==> src/rtl/multicycle_pkg.sv <==
// Shared definitions for the multicycle CPU control FSM and its datapath:
// state encoding, opcodes, ALU operation codes and mux select values.
package multicycle_pkg;

  typedef enum logic [3:0] {
    S_RESET  = 4'd0,
    S_FETCH  = 4'd1,
    S_DECODE = 4'd2,
    S_MEMADR = 4'd3,
    S_MEMRD  = 4'd4,
    S_MEMWB  = 4'd5,
    S_MEMWR  = 4'd6,
    S_REXEC  = 4'd7,
    S_ALUWB  = 4'd8,
    S_ADDIEX = 4'd9,
    S_BRANCH = 4'd10,
    S_JUMP   = 4'd11
  } state_e;

  // Opcodes (IR[31:26])
  localparam logic [5:0] OP_R    = 6'b000000;
  localparam logic [5:0] OP_LW   = 6'b100011;
  localparam logic [5:0] OP_SW   = 6'b101011;
  localparam logic [5:0] OP_BEQ  = 6'b000100;
  localparam logic [5:0] OP_BNE  = 6'b000101;
  localparam logic [5:0] OP_ADDI = 6'b001000;
  localparam logic [5:0] OP_J    = 6'b000010;

  // ALU operation codes
  localparam logic [5:0] ALU_ADD = 6'b000000;
  localparam logic [5:0] ALU_SUB = 6'b000001;

  // ALU A-input select
  localparam logic [1:0] ASRC_PC = 2'd0;
  localparam logic [1:0] ASRC_A  = 2'd1;

  // ALU B-input select
  localparam logic [1:0] BSRC_B       = 2'd0;
  localparam logic [1:0] BSRC_FOUR    = 2'd1;
  localparam logic [1:0] BSRC_IMM     = 2'd2;
  localparam logic [1:0] BSRC_IMM_SH2 = 2'd3;

  // PC source select
  localparam logic [1:0] PCSRC_ALU    = 2'd0;
  localparam logic [1:0] PCSRC_ALUOUT = 2'd1;
  localparam logic [1:0] PCSRC_JUMP   = 2'd2;

  // Register write-data select
  localparam logic [1:0] M2R_ALUOUT = 2'd0;
  localparam logic [1:0] M2R_MDR    = 2'd1;

  // True for every opcode the control FSM knows how to sequence.
  function automatic logic is_legal_op(input logic [5:0] op);
    logic ok;
    case (op)
      OP_R, OP_LW, OP_SW, OP_BEQ, OP_BNE, OP_ADDI, OP_J: ok = 1'b1;
      default:                                           ok = 1'b0;
    endcase
    return ok;
  endfunction

endpackage

==> src/rtl/multicycle_control_retire_counter.sv <==
// Retired-instruction counter: increments when enabled, wraps naturally,
// cleared by the asynchronous active-low reset.
module retire_counter #(
  parameter int W = 32
) (
  input  logic         clk,
  input  logic         rst_n,
  input  logic         en_i,
  output logic [W-1:0] count_o
);

  logic [W-1:0] count_q;
  logic [W-1:0] count_d;

  // Next count: +1 when a retirement is signalled, otherwise hold.
  always_comb begin
    if (en_i) begin
      count_d = count_q + {{(W-1){1'b0}}, 1'b1};
    end else begin
      count_d = count_q;
    end
  end

  // Count register with asynchronous clear.
  always_ff @(posedge clk or negedge rst_n) begin
    if (!rst_n) begin
      count_q <= '0;
    end else begin
      count_q <= count_d;
    end
  end

  assign count_o = count_q;

endmodule

==> src/rtl/multicycle_control.sv <==
// Main control FSM of the multicycle CPU. Outputs are decoded from the
// registered state (plus Op/Funct/mem_ready where a state needs them), so an
// asynchronous reset clears every control strobe immediately.
module multicycle_control #(
  parameter int         CNT_W   = 32,
  parameter logic [5:0] ALU_ADD = 6'b000000,
  parameter logic [5:0] ALU_SUB = 6'b000001
) (
  input  logic             clk,
  input  logic             reset,
  input  logic [5:0]       Op,
  input  logic [5:0]       Funct,
  input  logic             mem_ready,
  output logic [1:0]       ALUSrcA,
  output logic [1:0]       ALUSrcB,
  output logic [5:0]       ALUOp,
  output logic [1:0]       PCSource,
  output logic [1:0]       PCWrite,
  output logic [1:0]       MemtoReg,
  output logic [1:0]       IRWrite,
  output logic [1:0]       PCWriteCond,
  output logic             BranchSel,
  output logic             RegWrite,
  output logic             MemRead,
  output logic             MemWrite,
  output logic             IorD,
  output logic             RegDst,
  output logic             illegal,
  output logic [CNT_W-1:0] retired,
  output logic [3:0]       state_dbg
);

  import multicycle_pkg::*;

  state_e state_q;
  state_e state_d;
  logic   rdst_q;
  logic   rdst_d;
  logic   retire_en;

  // Next-state selection.
  always_comb begin
    state_d = state_q;
    case (state_q)
      S_RESET:  state_d = S_FETCH;
      S_FETCH: begin
        if (mem_ready) begin
          state_d = S_DECODE;
        end else begin
          state_d = S_FETCH;
        end
      end
      S_DECODE: begin
        case (Op)
          OP_LW, OP_SW:   state_d = S_MEMADR;
          OP_R:           state_d = S_REXEC;
          OP_BEQ, OP_BNE: state_d = S_BRANCH;
          OP_ADDI:        state_d = S_ADDIEX;
          OP_J:           state_d = S_JUMP;
          default:        state_d = S_FETCH;
        endcase
      end
      S_MEMADR: begin
        // Op is stable from IR; anything other than lw/sw abandons the instruction.
        if (Op == OP_LW) begin
          state_d = S_MEMRD;
        end else if (Op == OP_SW) begin
          state_d = S_MEMWR;
        end else begin
          state_d = S_FETCH;
        end
      end
      S_MEMRD: begin
        if (mem_ready) begin
          state_d = S_MEMWB;
        end else begin
          state_d = S_MEMRD;
        end
      end
      S_MEMWB:  state_d = S_FETCH;
      S_MEMWR: begin
        if (mem_ready) begin
          state_d = S_FETCH;
        end else begin
          state_d = S_MEMWR;
        end
      end
      S_REXEC:  state_d = S_ALUWB;
      S_ALUWB:  state_d = S_FETCH;
      S_ADDIEX: state_d = S_ALUWB;
      S_BRANCH: state_d = S_FETCH;
      S_JUMP:   state_d = S_FETCH;
      default:  state_d = S_FETCH;
    endcase
  end

  // Destination-register flag: captured when entering write-back, rd for R-type.
  always_comb begin
    if (state_d == S_ALUWB) begin
      rdst_d = (state_q == S_REXEC);
    end else begin
      rdst_d = rdst_q;
    end
  end

  // An instruction retires when a completing state hands back to fetch.
  always_comb begin
    if ((state_d == S_FETCH) &&
        (state_q inside {S_MEMWB, S_MEMWR, S_ALUWB, S_BRANCH, S_JUMP})) begin
      retire_en = 1'b1;
    end else begin
      retire_en = 1'b0;
    end
  end

  // State and RegDst flag registers.
  always_ff @(posedge clk or negedge reset) begin
    if (!reset) begin
      state_q <= S_RESET;
      rdst_q  <= 1'b0;
    end else begin
      state_q <= state_d;
      rdst_q  <= rdst_d;
    end
  end

  // Datapath control decode from the current state.
  always_comb begin
    ALUSrcA     = ASRC_PC;
    ALUSrcB     = BSRC_B;
    ALUOp       = ALU_ADD;
    PCSource    = PCSRC_ALU;
    PCWrite     = 2'b00;
    MemtoReg    = M2R_ALUOUT;
    IRWrite     = 2'b00;
    PCWriteCond = 2'b00;
    BranchSel   = 1'b0;
    RegWrite    = 1'b0;
    MemRead     = 1'b0;
    MemWrite    = 1'b0;
    IorD        = 1'b0;
    RegDst      = 1'b0;
    illegal     = 1'b0;
    case (state_q)
      S_FETCH: begin
        MemRead = 1'b1;
        ALUSrcB = BSRC_FOUR;
        // IR and PC latch only in the cycle the instruction word arrives.
        if (mem_ready) begin
          IRWrite = 2'b01;
          PCWrite = 2'b01;
        end else begin
          IRWrite = 2'b00;
          PCWrite = 2'b00;
        end
      end
      S_DECODE: begin
        ALUSrcB = BSRC_IMM_SH2;
        illegal = ~is_legal_op(Op);
      end
      S_MEMADR, S_ADDIEX: begin
        ALUSrcA = ASRC_A;
        ALUSrcB = BSRC_IMM;
      end
      S_MEMRD: begin
        MemRead = 1'b1;
        IorD    = 1'b1;
      end
      S_MEMWB: begin
        RegWrite = 1'b1;
        MemtoReg = M2R_MDR;
      end
      S_MEMWR: begin
        MemWrite = 1'b1;
        IorD     = 1'b1;
      end
      S_REXEC: begin
        ALUSrcA = ASRC_A;
        ALUOp   = Funct;
      end
      S_ALUWB: begin
        RegWrite = 1'b1;
        RegDst   = rdst_q;
      end
      S_BRANCH: begin
        ALUSrcA     = ASRC_A;
        ALUOp       = ALU_SUB;
        PCWriteCond = 2'b01;
        PCSource    = PCSRC_ALUOUT;
        BranchSel   = Op[0];
      end
      S_JUMP: begin
        PCWrite  = 2'b01;
        PCSource = PCSRC_JUMP;
      end
      default: begin
        ALUOp = ALU_ADD;
      end
    endcase
  end

  retire_counter #(
    .W (CNT_W)
  ) u_retire_counter (
    .clk     (clk),
    .rst_n   (reset),
    .en_i    (retire_en),
    .count_o (retired)
  );

  assign state_dbg = state_q;

endmodule

==> config.mk <==
export PLATFORM = ihp-sg13g2
export DESIGN_NAME = multicycle_control
export DESIGN_NICKNAME = d
export VERILOG_FILES = /design/src/rtl/multicycle_pkg.sv /design/src/rtl/multicycle_control_retire_counter.sv /design/src/rtl/multicycle_control.sv
export SDC_FILE = /design/constraint.sdc
export NUM_CORES = 1
export LEC_CHECK = 0
export BUFFER_PORTS_ARGS = -buffer_cell sg13g2_buf_2
export CAP_MARGIN = 20
export CORE_ASPECT_RATIO = 0.9
export CORE_UTILIZATION = 55
export CTS_BUF_LIST = sg13g2_buf_16
export DETAILED_ROUTE_END_ITERATION = 8
export PLACE_DENSITY = 0.86
export SYNTH_ARGS = -nofsm -noshare
export SYNTH_HDL_FRONTEND = slang
export SYNTH_HIERARCHICAL = 1
export SYNTH_SLANG_ARGS = --single-unit
export TNS_END_PERCENT = 50
==> constraint.sdc <==
create_clock -name clk -period 3.2 [get_ports clk]
set_clock_uncertainty 0.2 [all_clocks]
set_input_delay 0.64 -clock clk [delete_from_list [all_inputs] [get_ports clk]]
set_output_delay 0.64 -clock clk [all_outputs]
set_load 0.01 [all_outputs]
==> ihp-sg13g2_excerpts/config.mk <==
# Excerpt of ihp-sg13g2/config.mk
# A value set with ?= is a default, which the design's own settings replace.
export DONT_USE_CELLS += \
sg13g2_lgcp_1 \
sg13g2_sighold \
sg13g2_slgcp_1 \
sg13g2_dfrbp_2
export IO_PLACER_V ?= Metal2
export IO_PLACER_H ?= Metal3
export CORE_MARGIN ?= 17.5
export PLACE_DENSITY ?= 0.65
export MIN_ROUTING_LAYER    ?= Metal2
export MAX_ROUTING_LAYER    ?= Metal5
==> ihp-sg13g2_excerpts/tech.lef <==
# Excerpt of ihp-sg13g2/lef/sg13g2_tech.lef
LAYER Metal1
  TYPE ROUTING ;
  DIRECTION HORIZONTAL ;
  PITCH 0.42 ;
  WIDTH 0.16 ;
END Metal1
LAYER Metal2
  TYPE ROUTING ;
  DIRECTION VERTICAL ;
  PITCH 0.48 ;
  WIDTH 0.20 ;
END Metal2
LAYER Metal3
  TYPE ROUTING ;
  DIRECTION HORIZONTAL ;
  PITCH 0.42 ;
  WIDTH 0.20 ;
END Metal3
LAYER Metal4
  TYPE ROUTING ;
  DIRECTION VERTICAL ;
  PITCH 0.48 ;
  WIDTH 0.20 ;
END Metal4
LAYER Metal5
  TYPE ROUTING ;
  DIRECTION HORIZONTAL ;
  PITCH 0.42 ;
  WIDTH 0.20 ;
END Metal5
# Excerpt of ihp-sg13g2/lef/sg13g2_stdcell.lef
SITE CoreSite
  CLASS CORE ;
  SIZE 0.48 BY 3.78 ;
END CoreSite
==> ihp-sg13g2_excerpts/setRC.tcl <==
# Excerpt of ihp-sg13g2/setRC.tcl
# Resistance in kohm and capacitance in pF, per um of wire. Final timing uses extracted values instead.
set_layer_rc -layer Metal2 -resistance 2.53519E-03 -capacitance 1.69121E-04
set_layer_rc -layer Metal3 -resistance 1.54329E-03 -capacitance 1.82832E-04
set_layer_rc -layer Metal4 -resistance 6.31424E-04 -capacitance 1.66454E-04
set_layer_rc -layer Metal5 -resistance 6.84051E-04 -capacitance 8.57431E-05
set_wire_rc -signal -resistance 2.07259E-03 -capacitance 1.73072E-04
set_wire_rc -clock -resistance 2.48603E-03 -capacitance 1.44812E-04
==> ihp-sg13g2_excerpts/cells.lib <==
/* Parts of the Liberty data used for synthesis and timing (excerpt, values as in the source). It
   holds, for a selection of cell families, the type with the most instances after synthesis (run
   1). It also covers part of the worst setup path after synthesis (run 1). Some of that path's arcs
   have their delay table, with only the index points near the path's slews and loads. Of an arc's
   conditions, only those that set its delay on the path are kept. Other cells, attributes and
   tables are omitted. */
/* ihp-sg13g2/lib/sg13g2_stdcell_typ_1p20V_25C.lib */
library (sg13g2_stdcell_typ_1p20V_25C) {
  delay_model : table_lookup;
  capacitive_load_unit (1,pf);
  leakage_power_unit : "1pW";
  time_unit : "1ns";
  voltage_unit : "1V";
  nom_temperature : 25;
  nom_voltage : 1.2;
  operating_conditions (sg13g2_stdcell_typ_1p20V_25C) {
    process : 1;
    temperature : 25;
    voltage : 1.2;
  }
  lu_table_template (TIMING_DELAY_7x7ds1) {
    variable_1 : input_net_transition;
    variable_2 : total_output_net_capacitance;
  }
  cell (sg13g2_dfrbpq_1) {
    area : 48.9888;
    cell_leakage_power : 510.516;
    pin (Q) {
      direction : "output";
      function : "IQ";
      max_capacitance : 0.3;
    }
    pin (CLK) {
      direction : "input";
      capacitance : 0.00276968;
    }
    pin (D) {
      direction : "input";
      capacitance : 0.00141962;
    }
    pin (RESET_B) {
      direction : "input";
      capacitance : 0.00508666;
    }
    ff (IQ,IQN) {
      clear : "RESET_B'";
      clocked_on : "CLK";
      next_state : "D";
    }
  }
  cell (sg13g2_nand2_1) {
    area : 7.2576;
    pin (Y) {
      direction : "output";
      function : "!(A*B)";
      max_capacitance : 0.3;
      timing () {
        related_pin : "A";
        timing_sense : negative_unate;
        timing_type : combinational;
        cell_rise (TIMING_DELAY_7x7ds1) {
          index_1 ("0.0186, 0.0966");
          index_2 ("0.001, 0.0234");
          values ( \
            "0.022718, 0.0868603", \
            "0.0437056, 0.129513" \
          );
        }
      }
      timing () {
        related_pin : "B";
        timing_sense : negative_unate;
        timing_type : combinational;
        cell_fall (TIMING_DELAY_7x7ds1) {
          index_1 ("0.0186, 0.0966");
          index_2 ("0.001, 0.0234");
          values ( \
            "0.0350609, 0.128175", \
            "0.0596944, 0.16506" \
          );
        }
      }
    }
    pin (A) {
      direction : "input";
      capacitance : 0.00288593;
    }
    pin (B) {
      direction : "input";
      capacitance : 0.00297812;
    }
  }
  cell (sg13g2_nand3_1) {
    area : 9.072;
    cell_leakage_power : 87.1848;
    pin (Y) {
      direction : "output";
      function : "!(A*B*C)";
      max_capacitance : 0.3;
      timing () {
        related_pin : "C";
        timing_sense : negative_unate;
        timing_type : combinational;
        cell_fall (TIMING_DELAY_7x7ds1) {
          index_1 ("0.174, 0.3294");
          index_2 ("0.001, 0.0234");
          values ( \
            "0.099889, 0.250183", \
            "0.123249, 0.295429" \
          );
        }
      }
    }
    pin (A) {
      direction : "input";
      capacitance : 0.00287977;
    }
    pin (B) {
      direction : "input";
      capacitance : 0.00300949;
    }
    pin (C) {
      direction : "input";
      capacitance : 0.00297917;
    }
  }
  cell (sg13g2_nand4_1) {
    area : 10.8864;
    pin (Y) {
      direction : "output";
      function : "!(A*B*C*D)";
      max_capacitance : 0.3;
      timing () {
        related_pin : "D";
        timing_sense : negative_unate;
        timing_type : combinational;
        cell_fall (TIMING_DELAY_7x7ds1) {
          index_1 ("0.0186, 0.0966");
          index_2 ("0.001, 0.0234");
          values ( \
            "0.0829563, 0.26089", \
            "0.108794, 0.289985" \
          );
        }
      }
    }
    pin (A) {
      direction : "input";
      capacitance : 0.00287103;
    }
    pin (B) {
      direction : "input";
      capacitance : 0.00301034;
    }
    pin (C) {
      direction : "input";
      capacitance : 0.00302907;
    }
    pin (D) {
      direction : "input";
      capacitance : 0.00299934;
    }
  }
  cell (sg13g2_nor4_1) {
    area : 10.8864;
    pin (Y) {
      direction : "output";
      function : "!(A+B+C+D)";
      max_capacitance : 0.3;
      timing () {
        related_pin : "B";
        timing_sense : negative_unate;
        timing_type : combinational;
        cell_rise (TIMING_DELAY_7x7ds1) {
          index_1 ("0.174, 0.3294");
          index_2 ("0.001, 0.0234");
          values ( \
            "0.152795, 0.425111", \
            "0.176436, 0.465207" \
          );
        }
      }
    }
    pin (A) {
      direction : "input";
      capacitance : 0.00298675;
    }
    pin (B) {
      direction : "input";
      capacitance : 0.003003;
    }
    pin (C) {
      direction : "input";
      capacitance : 0.00297233;
    }
    pin (D) {
      direction : "input";
      capacitance : 0.00283259;
    }
  }
  cell (sg13g2_o21ai_1) {
    area : 9.072;
    pin (Y) {
      direction : "output";
      function : "!((A1+A2)*B1)";
      max_capacitance : 0.3;
      timing () {
        related_pin : "A2";
        timing_sense : negative_unate;
        timing_type : combinational;
        cell_rise (TIMING_DELAY_7x7ds1) {
          index_1 ("0.0186, 0.0966, 0.174");
          index_2 ("0.001, 0.0234, 0.039");
          values ( \
            "0.0584838, 0.216364, 0.323736", \
            "0.0878974, 0.251992, 0.359716", \
            "0.108542, 0.286795, 0.394957" \
          );
        }
      }
    }
    pin (A1) {
      direction : "input";
      capacitance : 0.00337155;
    }
    pin (A2) {
      direction : "input";
      capacitance : 0.0033406;
    }
    pin (B1) {
      direction : "input";
      capacitance : 0.00320963;
    }
  }
  cell (sg13g2_xnor2_1) {
    area : 14.5152;
    cell_leakage_power : 194.767;
    pin (Y) {
      direction : "output";
      function : "!(A^B)";
      max_capacitance : 0.3;
      timing () {
        related_pin : "B";
        timing_sense : positive_unate;
        timing_type : combinational;
        when : "A";
        cell_fall (TIMING_DELAY_7x7ds1) {
          index_1 ("0.0186, 0.0966");
          index_2 ("0.001, 0.0234");
          values ( \
            "0.0719399, 0.16319", \
            "0.103958, 0.197621" \
          );
        }
      }
    }
    pin (A) {
      direction : "input";
      capacitance : 0.00562179;
    }
    pin (B) {
      direction : "input";
      capacitance : 0.00508831;
    }
  }
}
## Cells and area after synthesis (run 1), for the excerpt's cell types

Instances and area:

| cell type | count | area of all instances (um^2) |
|---|---|---|
| dfrbpq_1 | 37 | 1812.6 |
| xnor2_1 | 27 | 391.9 |
| nand3_1 | 19 | 172.4 |
| nand2_1 | 16 | 116.1 |
| nand4_1 | 12 | 130.6 |
| o21ai_1 | 10 | 90.7 |
| nor4_1 | 5 | 54.4 |
| other types (24) | 101 | 1054.2 |
| all cells | 227 | 3822.9 |

## Slew, load and delay along the worst setup path after synthesis (run 1)

No wires, ideal clock.

- Path kind: in2reg
- Arrival at the input port: 0.6400 ns

Arcs:

| cell type | timing arc | transitions | input slew (ns) | fanout | load (pF) | cell delay (ns) |
|---|---|---|---|---|---|---|
| nand2_1 | B to Y | rise to fall | 0.0000 | 2 | 0.0060 | 0.0494 |
| o21ai_1 | A2 to Y | fall to rise | 0.0549 | 1 | 0.0031 | 0.0872 |
| nand2_1 | B to Y | rise to fall | 0.0725 | 1 | 0.0028 | 0.0604 |
| nand2_1 | A to Y | fall to rise | 0.0424 | 5 | 0.0171 | 0.0799 |
| nand4_1 | D to Y | rise to fall | 0.0844 | 5 | 0.0208 | 0.2642 |
| nor4_1 | B to Y | fall to rise | 0.2608 | 3 | 0.0114 | 0.2969 |
| nand3_1 | C to Y | rise to fall | 0.2623 | 1 | 0.0051 | 0.1427 |
| xnor2_1 | B to Y | fall to fall | 0.0873 | 1 | 0.0014 | 0.1019 |

- Arrival time: 1.7226 ns
- Data required time: 2.8766 ns
- Setup slack: 1.1540 ns

==> results of run 1 <==
==> synthesized netlist by cell type <==
cell | instances | share of area, %
or2_2 | 1 | 0.28
nor2_1 | 17 | 3.2
nand2b_1 | 6 | 1.4
or2_1 | 1 | 0.24
xnor2_1 | 27 | 10
nor4_2 | 1 | 0.57
nor2_2 | 2 | 0.57
and4_1 | 3 | 1.1
o21ai_1 | 10 | 2.4
buf_1 | 6 | 1.1
dfrbpq_1 | 37 | 47
nor3_2 | 3 | 1.3
nor3_1 | 8 | 1.9
inv_1 | 7 | 1.0
nand3_1 | 19 | 4.5
nand2_1 | 16 | 3.0
nand4_1 | 12 | 3.4
or3_1 | 2 | 0.66
a21oi_1 | 6 | 1.4
and3_1 | 5 | 1.7
buf_8 | 2 | 1.2
buf_2 | 3 | 0.71
xor2_1 | 6 | 2.3
nor2b_1 | 1 | 0.24
nand2b_2 | 2 | 0.76
buf_16 | 1 | 1.2
nor4_1 | 5 | 1.4
a221oi_1 | 1 | 0.38
a21o_1 | 3 | 1.0
and2_1 | 13 | 3.1
tielo | 1 | 0.19
==> worst paths after layout <==
path	startpoint	end	slack, ps	depth (start not counted)
worst min-delay path	u_retire_counter/count_o[11]	u_retire_counter/count_o[11]	90	1
worst min register to register	u_retire_counter/count_o[11]	u_retire_counter/count_o[11]	90	1
max in group asynchronous	reset	u_retire_counter/count_o[20]	1820	3
worst max-delay path	mem_ready	u_retire_counter/count_o[22]	840	10
min in group asynchronous	reset	u_retire_counter/count_o[31]	670	2
worst max register to register	state_dbg[2]	u_retire_counter/count_o[22]	990	9
==> critical path, stage by stage <==
cell	delay, ps
buf_2	70
nand2_1	70
o21ai_1	100
nand2_1	70
nand2_1	100
nand4_1	340
nor3_2	290
buf_1	230
nand4_1	170
xnor2_1	130
==> logic make-up (layout without fill, tap and decap cells) <==
family | count (synthesis) | in the layout | share of synthesized area [%]
compound gates | 20 | 20 | 5.17
xor+xnor | 33 | 33 | 12.5
buf+inv | 19 | 103 | 5.27
flops | 37 | 37 | 47.4
other cells | 1 | 5 | 0.190
simple gates | 117 | 117 | 29.4
==> layer usage <==
layer	GRT usage, %	part of all wire, %
Metal4	0	2.0
Metal5	0	0
Metal2	22.2	60
Metal3	10.6	38
==> layout by cell type (no fill, tap or decap), types with 2 or more instances in the layout <==
| master | n |
|---|---|
| nor3_1 | 8 |
| nor4_1 | 5 |
| inv_1 | 10 |
| buf_1 | 12 |
| and3_1 | 5 |
| nor2_2 | 2 |
| nand4_1 | 12 |
| xor2_1 | 6 |
| a21oi_1 | 6 |
| nand2_1 | 16 |
| and4_1 | 3 |
| nand3_1 | 19 |
| and2_1 | 13 |
| nor3_2 | 3 |
| buf_16 | 9 |
| nand2b_2 | 2 |
| dfrbpq_1 | 37 |
| a21o_1 | 3 |
| nand2b_1 | 6 |
| or3_1 | 2 |
| buf_2 | 72 |
| nor2_1 | 17 |
| o21ai_1 | 10 |
| xnor2_1 | 27 |
| tielo | 5 |
==> final cells by class <==
type	instances	area [sq um]	share of cell area, %
multi-input cells	170	1800	37.1
repair buffers	84	740	15.3
flip-flops and latches	37	1810	37.3
clock buffers	9	408	8.41
tie cells	5	36.3	0.748
clock inverters	3	16.3	0.336
inverters	7	38.1	0.785
==> state kept, by name (all words and copies together), names as in the netlist <==
name and count:
u_retire_counter/count_o 32, rdst_q 1, state_dbg 4
==> power groups by stage <==
stage	clock, mW	sequential (mW)	combinational, mW
CTS	0.567	0.698	0.203
global placement	0	0.701	0.199
floorplan	0	0.699	0.121
detailed placement	0	0.702	0.201
global route	0.588	0.702	0.221
finish	0.563	0.698	0.201
==> per-stage QoR <==
stage | area (sq um) | utilization, %
after detailed placement | 4430 | 67.1
after floorplan | 3850 | -
after CTS | 4850 | 73.5
after global routing | 4850 | 73.5
after global placement | 4430 | 67.1
final | 4850 | 73.5
==> results by group, run 1 <==
Synth
  – Mean post-synth cell area: approximately 17 sq um
  – Netlist cell types: 31
  – Warnings, synthesis: 4
  – #FFs+latches synth: 37
  – Synthesized instance count: 227
  – Post-Syn Area: roughly 3800 sq um
  – Seq/Total Area, Yosys: between 40% and 50%

Global routing
  – Vias in the first global route: between 1500 and 2000
  – Congestion Overflow GR: 0
  – GRT Util Overall: 7.73%
  – First-pass GRT wire length: approximately 12 mm
  – Initial antenna violation count: 0
  – Largest net degree at the start of global routing: 9

Detailed routing
  – Routed wl Metal4: around 160 um
  – DRC viols: 0
  – Metal3 wire length: 3.00 mm
  – WL final: slightly below 8 mm
  – Vias post-DR: between 1500 and 2000
  – First-pass DRT Iterations: 4
  – 1st-iter DRT viols: a little under 70
  – Vias per cell: slightly below 6
  – WL Metal2: 4.73 mm
  – Final ANT Viol Nets: 0
  – Routed length per instance: about 25 um

Final layout
  – Share of post-route cells with drive strength above 1: ~29%
  – Fin cells: ~320
  – Fillers: 291
  – Final #Nets: ~330
  – # diodes: 0
  – Area delta synth->final: 27.0%

Clock tree
  – CTS root buf: buf_16
  – Max Root-Sink Buffers: 2
  – # Post-CTS Setup Buffers: 0
  – Post-CTS Resized: 0
  – CTS tree: done
  – Clk slew on worst S/H paths: about 20 ps
  – Post-CTS Hold Fix Bufs: 0
  – TritonCTS buffer count: 9
  – Clock sink total: 37
  – Htree depth: 3
  – Clk Latency, worst-skew pair: between 150 and 200 ps

Timing
  – Period utilization: between 70% and 80%
  – Max-slew violation count: 0
  – Max-fanout violation count: 0
  – Final worst slack: between 800 and 900 ps
  – Minimum clock period: 2360 ps
  – Final setup fails: 0
  – Fin. Hold Viols: 0
  – Slew @ Worst Pin: around 510 ps
  – RSZ-0062 raised after global routing: no
  – Max_slew headroom: approximately four fifths
  – Setup tns final: 0 ps
  – Max frequency: 423 MHz
  – Fin Hold WS: about 94 ps

Floorplan
  – Core area: 6600 sq um
  – Die ar.: around 14000 sq um
  – Num rows: 20
  – Well Taps: 0
  – Boundary Pins: a little under 80
  – Die Width: roughly 120 um
  – Starting Density: between 50% and 60%
  – DIE HEIGHT: ~110 um

Pwr
  – Reg power frac: 47.7%
  – Int Pwr: around 1.2 mW
  – Pwr dens: 301 nW/um^2
  – Switching Power: slightly below 300 uW
  – Total power: between 1 and 1.5 mW
  – Combinational Power Share: 13.7%
  – Leakage: about 150 nW
  – Clock share of power: between 30 and 40%
  – Sw Ratio: 20.0%
  – Worst vdd ir: between 0.002 and 0.003 V

Worst setup path
  – Worst setup EP type: register
  – CP max FO: 8
  – Crit path required time: roughly 3000 ps
  – Worst Setup Start Kind: input port
  – Arr. time, crit path: 2190 ps
  – Critical path class: in -> reg

Outcome
  – Status: complete, no violations

Run
  – MaxCap Viol Count: 0

Placement
  – Routability congestion estimate from global placement: ~0.5
  – Pre-CTS setup slack: between 700 and 800 ps
  – Post-DP HPWL: approximately 6 mm
  – Placed Instances: between 300 and 400
  – PortBufs: 72

Worst hold path
  – HP Class: reg -> reg
Power figures use the tool's default switching activity.
==> inputs of run 2 (changes only) <==
--- a/config.mk
+++ b/config.mk
@@ -8,10 +8,10 @@
 export BUFFER_PORTS_ARGS = -buffer_cell sg13g2_buf_2
 export CAP_MARGIN = 20
 export CORE_ASPECT_RATIO = 0.9
-export CORE_UTILIZATION = 55
+export CORE_UTILIZATION = 52
 export CTS_BUF_LIST = sg13g2_buf_16
 export DETAILED_ROUTE_END_ITERATION = 8
-export PLACE_DENSITY = 0.86
+export PLACE_DENSITY = 0.82
 export SYNTH_ARGS = -nofsm -noshare
 export SYNTH_HDL_FRONTEND = slang
 export SYNTH_HIERARCHICAL = 1
==> constraint.sdc (replaced) <==
create_clock -name clk -period 2.2 [get_ports clk]
set_clock_uncertainty 0.2 [all_clocks]
set_input_delay 0.44 -clock clk [delete_from_list [all_inputs] [get_ports clk]]
set_output_delay 0.44 -clock clk [all_outputs]
set_load 0.01 [all_outputs]
==> results by group, run 2 (synthesis gave the netlist of run 1 again) <==
Worst setup path
  – FF-to-FF End: u_retire_counter/count_o[18] (was u_retire_counter/count_o[22])
  – Crit path required time: 2040 ps (was 3030 ps)
  – Reg2Reg Depth: 9 (unchanged)
  – Worst setup EP type: register (unchanged)
  – Worst Setup Start Kind: input port (unchanged)
  – Arr. time, crit path: 1830 ps (was 2190 ps)
  – R2R setup slack: 300 ps (was 990 ps)
  – CP max FO: 7 (was 8)
  – FF-to-FF Start: state_dbg[1] (was state_dbg[2])
  – Critical path class: in -> reg (unchanged)

Floorplan
  – Boundary Pins: 78 (unchanged)
  – Starting Density: 53.7% (was 57.9%)
  – Die Width: 125 um (was 123 um)
  – Well Taps: 0 (unchanged)
  – Die ar.: 14600 sq um (was 14000 sq um)
  – Num rows: 21 (was 20)
  – Core area: 7130 sq um (was 6600 sq um)
  – DIE HEIGHT: 116 um (was 114 um)

Placement
  – Routability congestion estimate from global placement: 0.503 (was 0.507)
  – Post-DP HPWL: 5.88 mm (was 5.95 mm)
  – PortBufs: 72 (unchanged)
  – Pre-CTS setup slack: 62.4 ps (was 721 ps)
  – Post-Place Cell Area: 4450 sq um (was 4430 sq um)
  – Placed Instances: 305 (was 303)

Clock tree
  – CTS root buf: buf_16 (unchanged)
  – Clock sink total: 37 (unchanged)
  – Clk slew on worst S/H paths: 20 ps (about the same)
  – Post-CTS Hold Fix Bufs: 0 (unchanged)
  – Max Root-Sink Buffers: 2 (unchanged)
  – TritonCTS buffer count: 9 (unchanged)
  – Post-CTS Resized: 0 (unchanged)
  – Htree depth: 3 (unchanged)
  – # Post-CTS Setup Buffers: 0 (unchanged)
  – Clk Latency, worst-skew pair: 160 ps (about the same)
  – CTS tree: done (unchanged)

Global routing
  – Largest net degree at the start of global routing: 9 (unchanged)
  – Initial antenna violation count: 0 (unchanged)
  – GRT Util Overall: 7.46% (was 7.73%)
  – Vias in the first global route: 1896 (was 1876)
  – Congestion Overflow GR: 0 (unchanged)
  – First-pass GRT wire length: 12.2 mm (was 12.4 mm)

Final layout
  – Commonest non-fill, non-tap cell in the layout: buf_2 (unchanged)
  – Design area: 4870 sq um (was 4850 sq um)
  – Fin cells: 317 (was 315)
  – Max FFs per register: 32 (unchanged)
  – Share of post-route cells with drive strength above 1: 28.7% (was 28.6%)
  – Final #Nets: 331 (was 329)
  – Area delta synth->final: 27.4% (was 27.0%)
  – Multi-input logic area: 1800 sq um (unchanged)
  – Sequential cell area: 1810 sq um (unchanged)
  – Fillers: 357 (was 291)
  – Most frequent cells in the layout: buf_2, dfrbpq_1, xnor2_1, nand3_1, nor2_1 (unchanged)
  – # diodes: 0 (unchanged)

Timing
  – Minimum clock period: approximately 2000 ps
  – RSZ-0062 raised after global routing: no (unchanged)
  – Max-slew violation count: 0 (unchanged)
  – Final setup fails: 0 (unchanged)
  – Period utilization: 90.6%
  – Max-fanout violation count: 0 (unchanged)
  – Final worst slack: 206 ps (was 838 ps)
  – Max frequency: ~500 MHz
  – Setup tns final: 0 ps (unchanged)
  – Max_slew headroom: 81.4% (was 79.5%)
  – Slew @ Worst Pin: 466 ps (was 514 ps)
  – Fin. Hold Viols: 0 (unchanged)

Worst hold path
  – Hold path endpoint: u_retire_counter/count_o[11] (unchanged)
  – Worst Hold Depth: 1 (unchanged)
  – HP Class: reg -> reg (unchanged)
  – Hold Startpoint: u_retire_counter/count_o[11] (unchanged)

Detailed routing
  – WL final: 7.67 mm (was 7.88 mm)
  – First-pass DRT Iterations: 4 (unchanged)
  – Vias per cell: 5.75 (was 5.91)
  – DRC viols: 0 (unchanged)
  – Vias post-DR: 1824 (was 1861)
  – 1st-iter DRT viols: 88 (was 68)
  – Routed length per instance: 24.2 um (was 25.0 um)
  – Final ANT Viol Nets: 0 (unchanged)

Pwr
  – Switching Power: 423 uW (was 292 uW)
  – Pwr dens: 437 nW/um^2 (was 301 nW/um^2)
  – Sw Ratio: 19.9% (was 20.0%)
  – Combinational Power Share: 14.0% (was 13.7%)
  – Worst vdd ir: 0.00209 V (was 0.00257 V)
  – Total power: 2.13 mW (was 1.46 mW)
  – Int Pwr: 1.70 mW (was 1.17 mW)
  – Reg power frac: 47.7% (about the same)
  – Leakage: 173 nW (was 146 nW)
  – Clock share of power: 38.4% (was 38.5%)

Run
  – MaxCap Viol Count: 0 (unchanged)

Outcome
  – Status: complete, no violations (unchanged)
==> run 2: worst max path at each step <==
| stage | start | to | slack [ps] | cells past startpoint |
|---|---|---|---|---|
| 2_1_floorplan | mem_ready | u_retire_counter/count_o[14] | 350 | 8 |
| 3_3_place_gp | mem_ready | u_retire_counter/count_o[18] | 120 | 10 |
| 3_5_place_dp | mem_ready | u_retire_counter/count_o[30] | 60 | 9 |
| 4_1_cts | mem_ready | u_retire_counter/count_o[18] | 240 | 10 |
| 5_1_grt | mem_ready | u_retire_counter/count_o[18] | 100 | 10 |
| 6_report | mem_ready | u_retire_counter/count_o[18] | 210 | 10 |
==> run 2: cell type report <==
cell class                 instances  share of cell area [%]
multi-input combinational        170                    37.0
sequential                        37                    37.2
timing repair buffer              86                    15.5
inverter                           7                   0.782
clock buffer                       9                    8.38
clock inverter                     3                   0.335
tie                                5                   0.745
==> run 2: per-layer routing <==
metal | wire length (um) | vias up | GRT usage, %
Metal1 | - | 979 | -
Metal2 | 4630 | 821 | 21.2
Metal3 | 2970 | 22 | 10.0
Metal4 | 56 | 2 | 0
Metal5 | 3 | - | 0
==> run 2: stage by stage <==
step	hold WS, ps	util (%)
floorplan	79.9	-
global placement	68.5	62.4
detailed placement	84.1	62.4
CTS	90.2	68.3
global route	105	68.3
finish	85.9	68.3
==> run 2: power groups by stage <==
| stage | sequential, mW | combinational (mW) | clock, mW |
|---|---|---|---|
| final | 1.01 | 0.297 | 0.816 |
| after floorplan | 1.02 | 0.176 | 0 |
| after detailed placement | 1.02 | 0.297 | 0 |
| after CTS | 1.01 | 0.299 | 0.826 |
| after global placement | 1.02 | 0.294 | 0 |
| after global routing | 1.02 | 0.327 | 0.854 |
==> run 2: worst max-delay path, cell delays in order <==
cell     delay (ps)
buf_2            70
nand2_1          80
o21ai_1         100
nand2_1          70
nand2_1         100
nand4_1         320
nor3_2          190
buf_1           180
nand4_1         180
xnor2_1         120
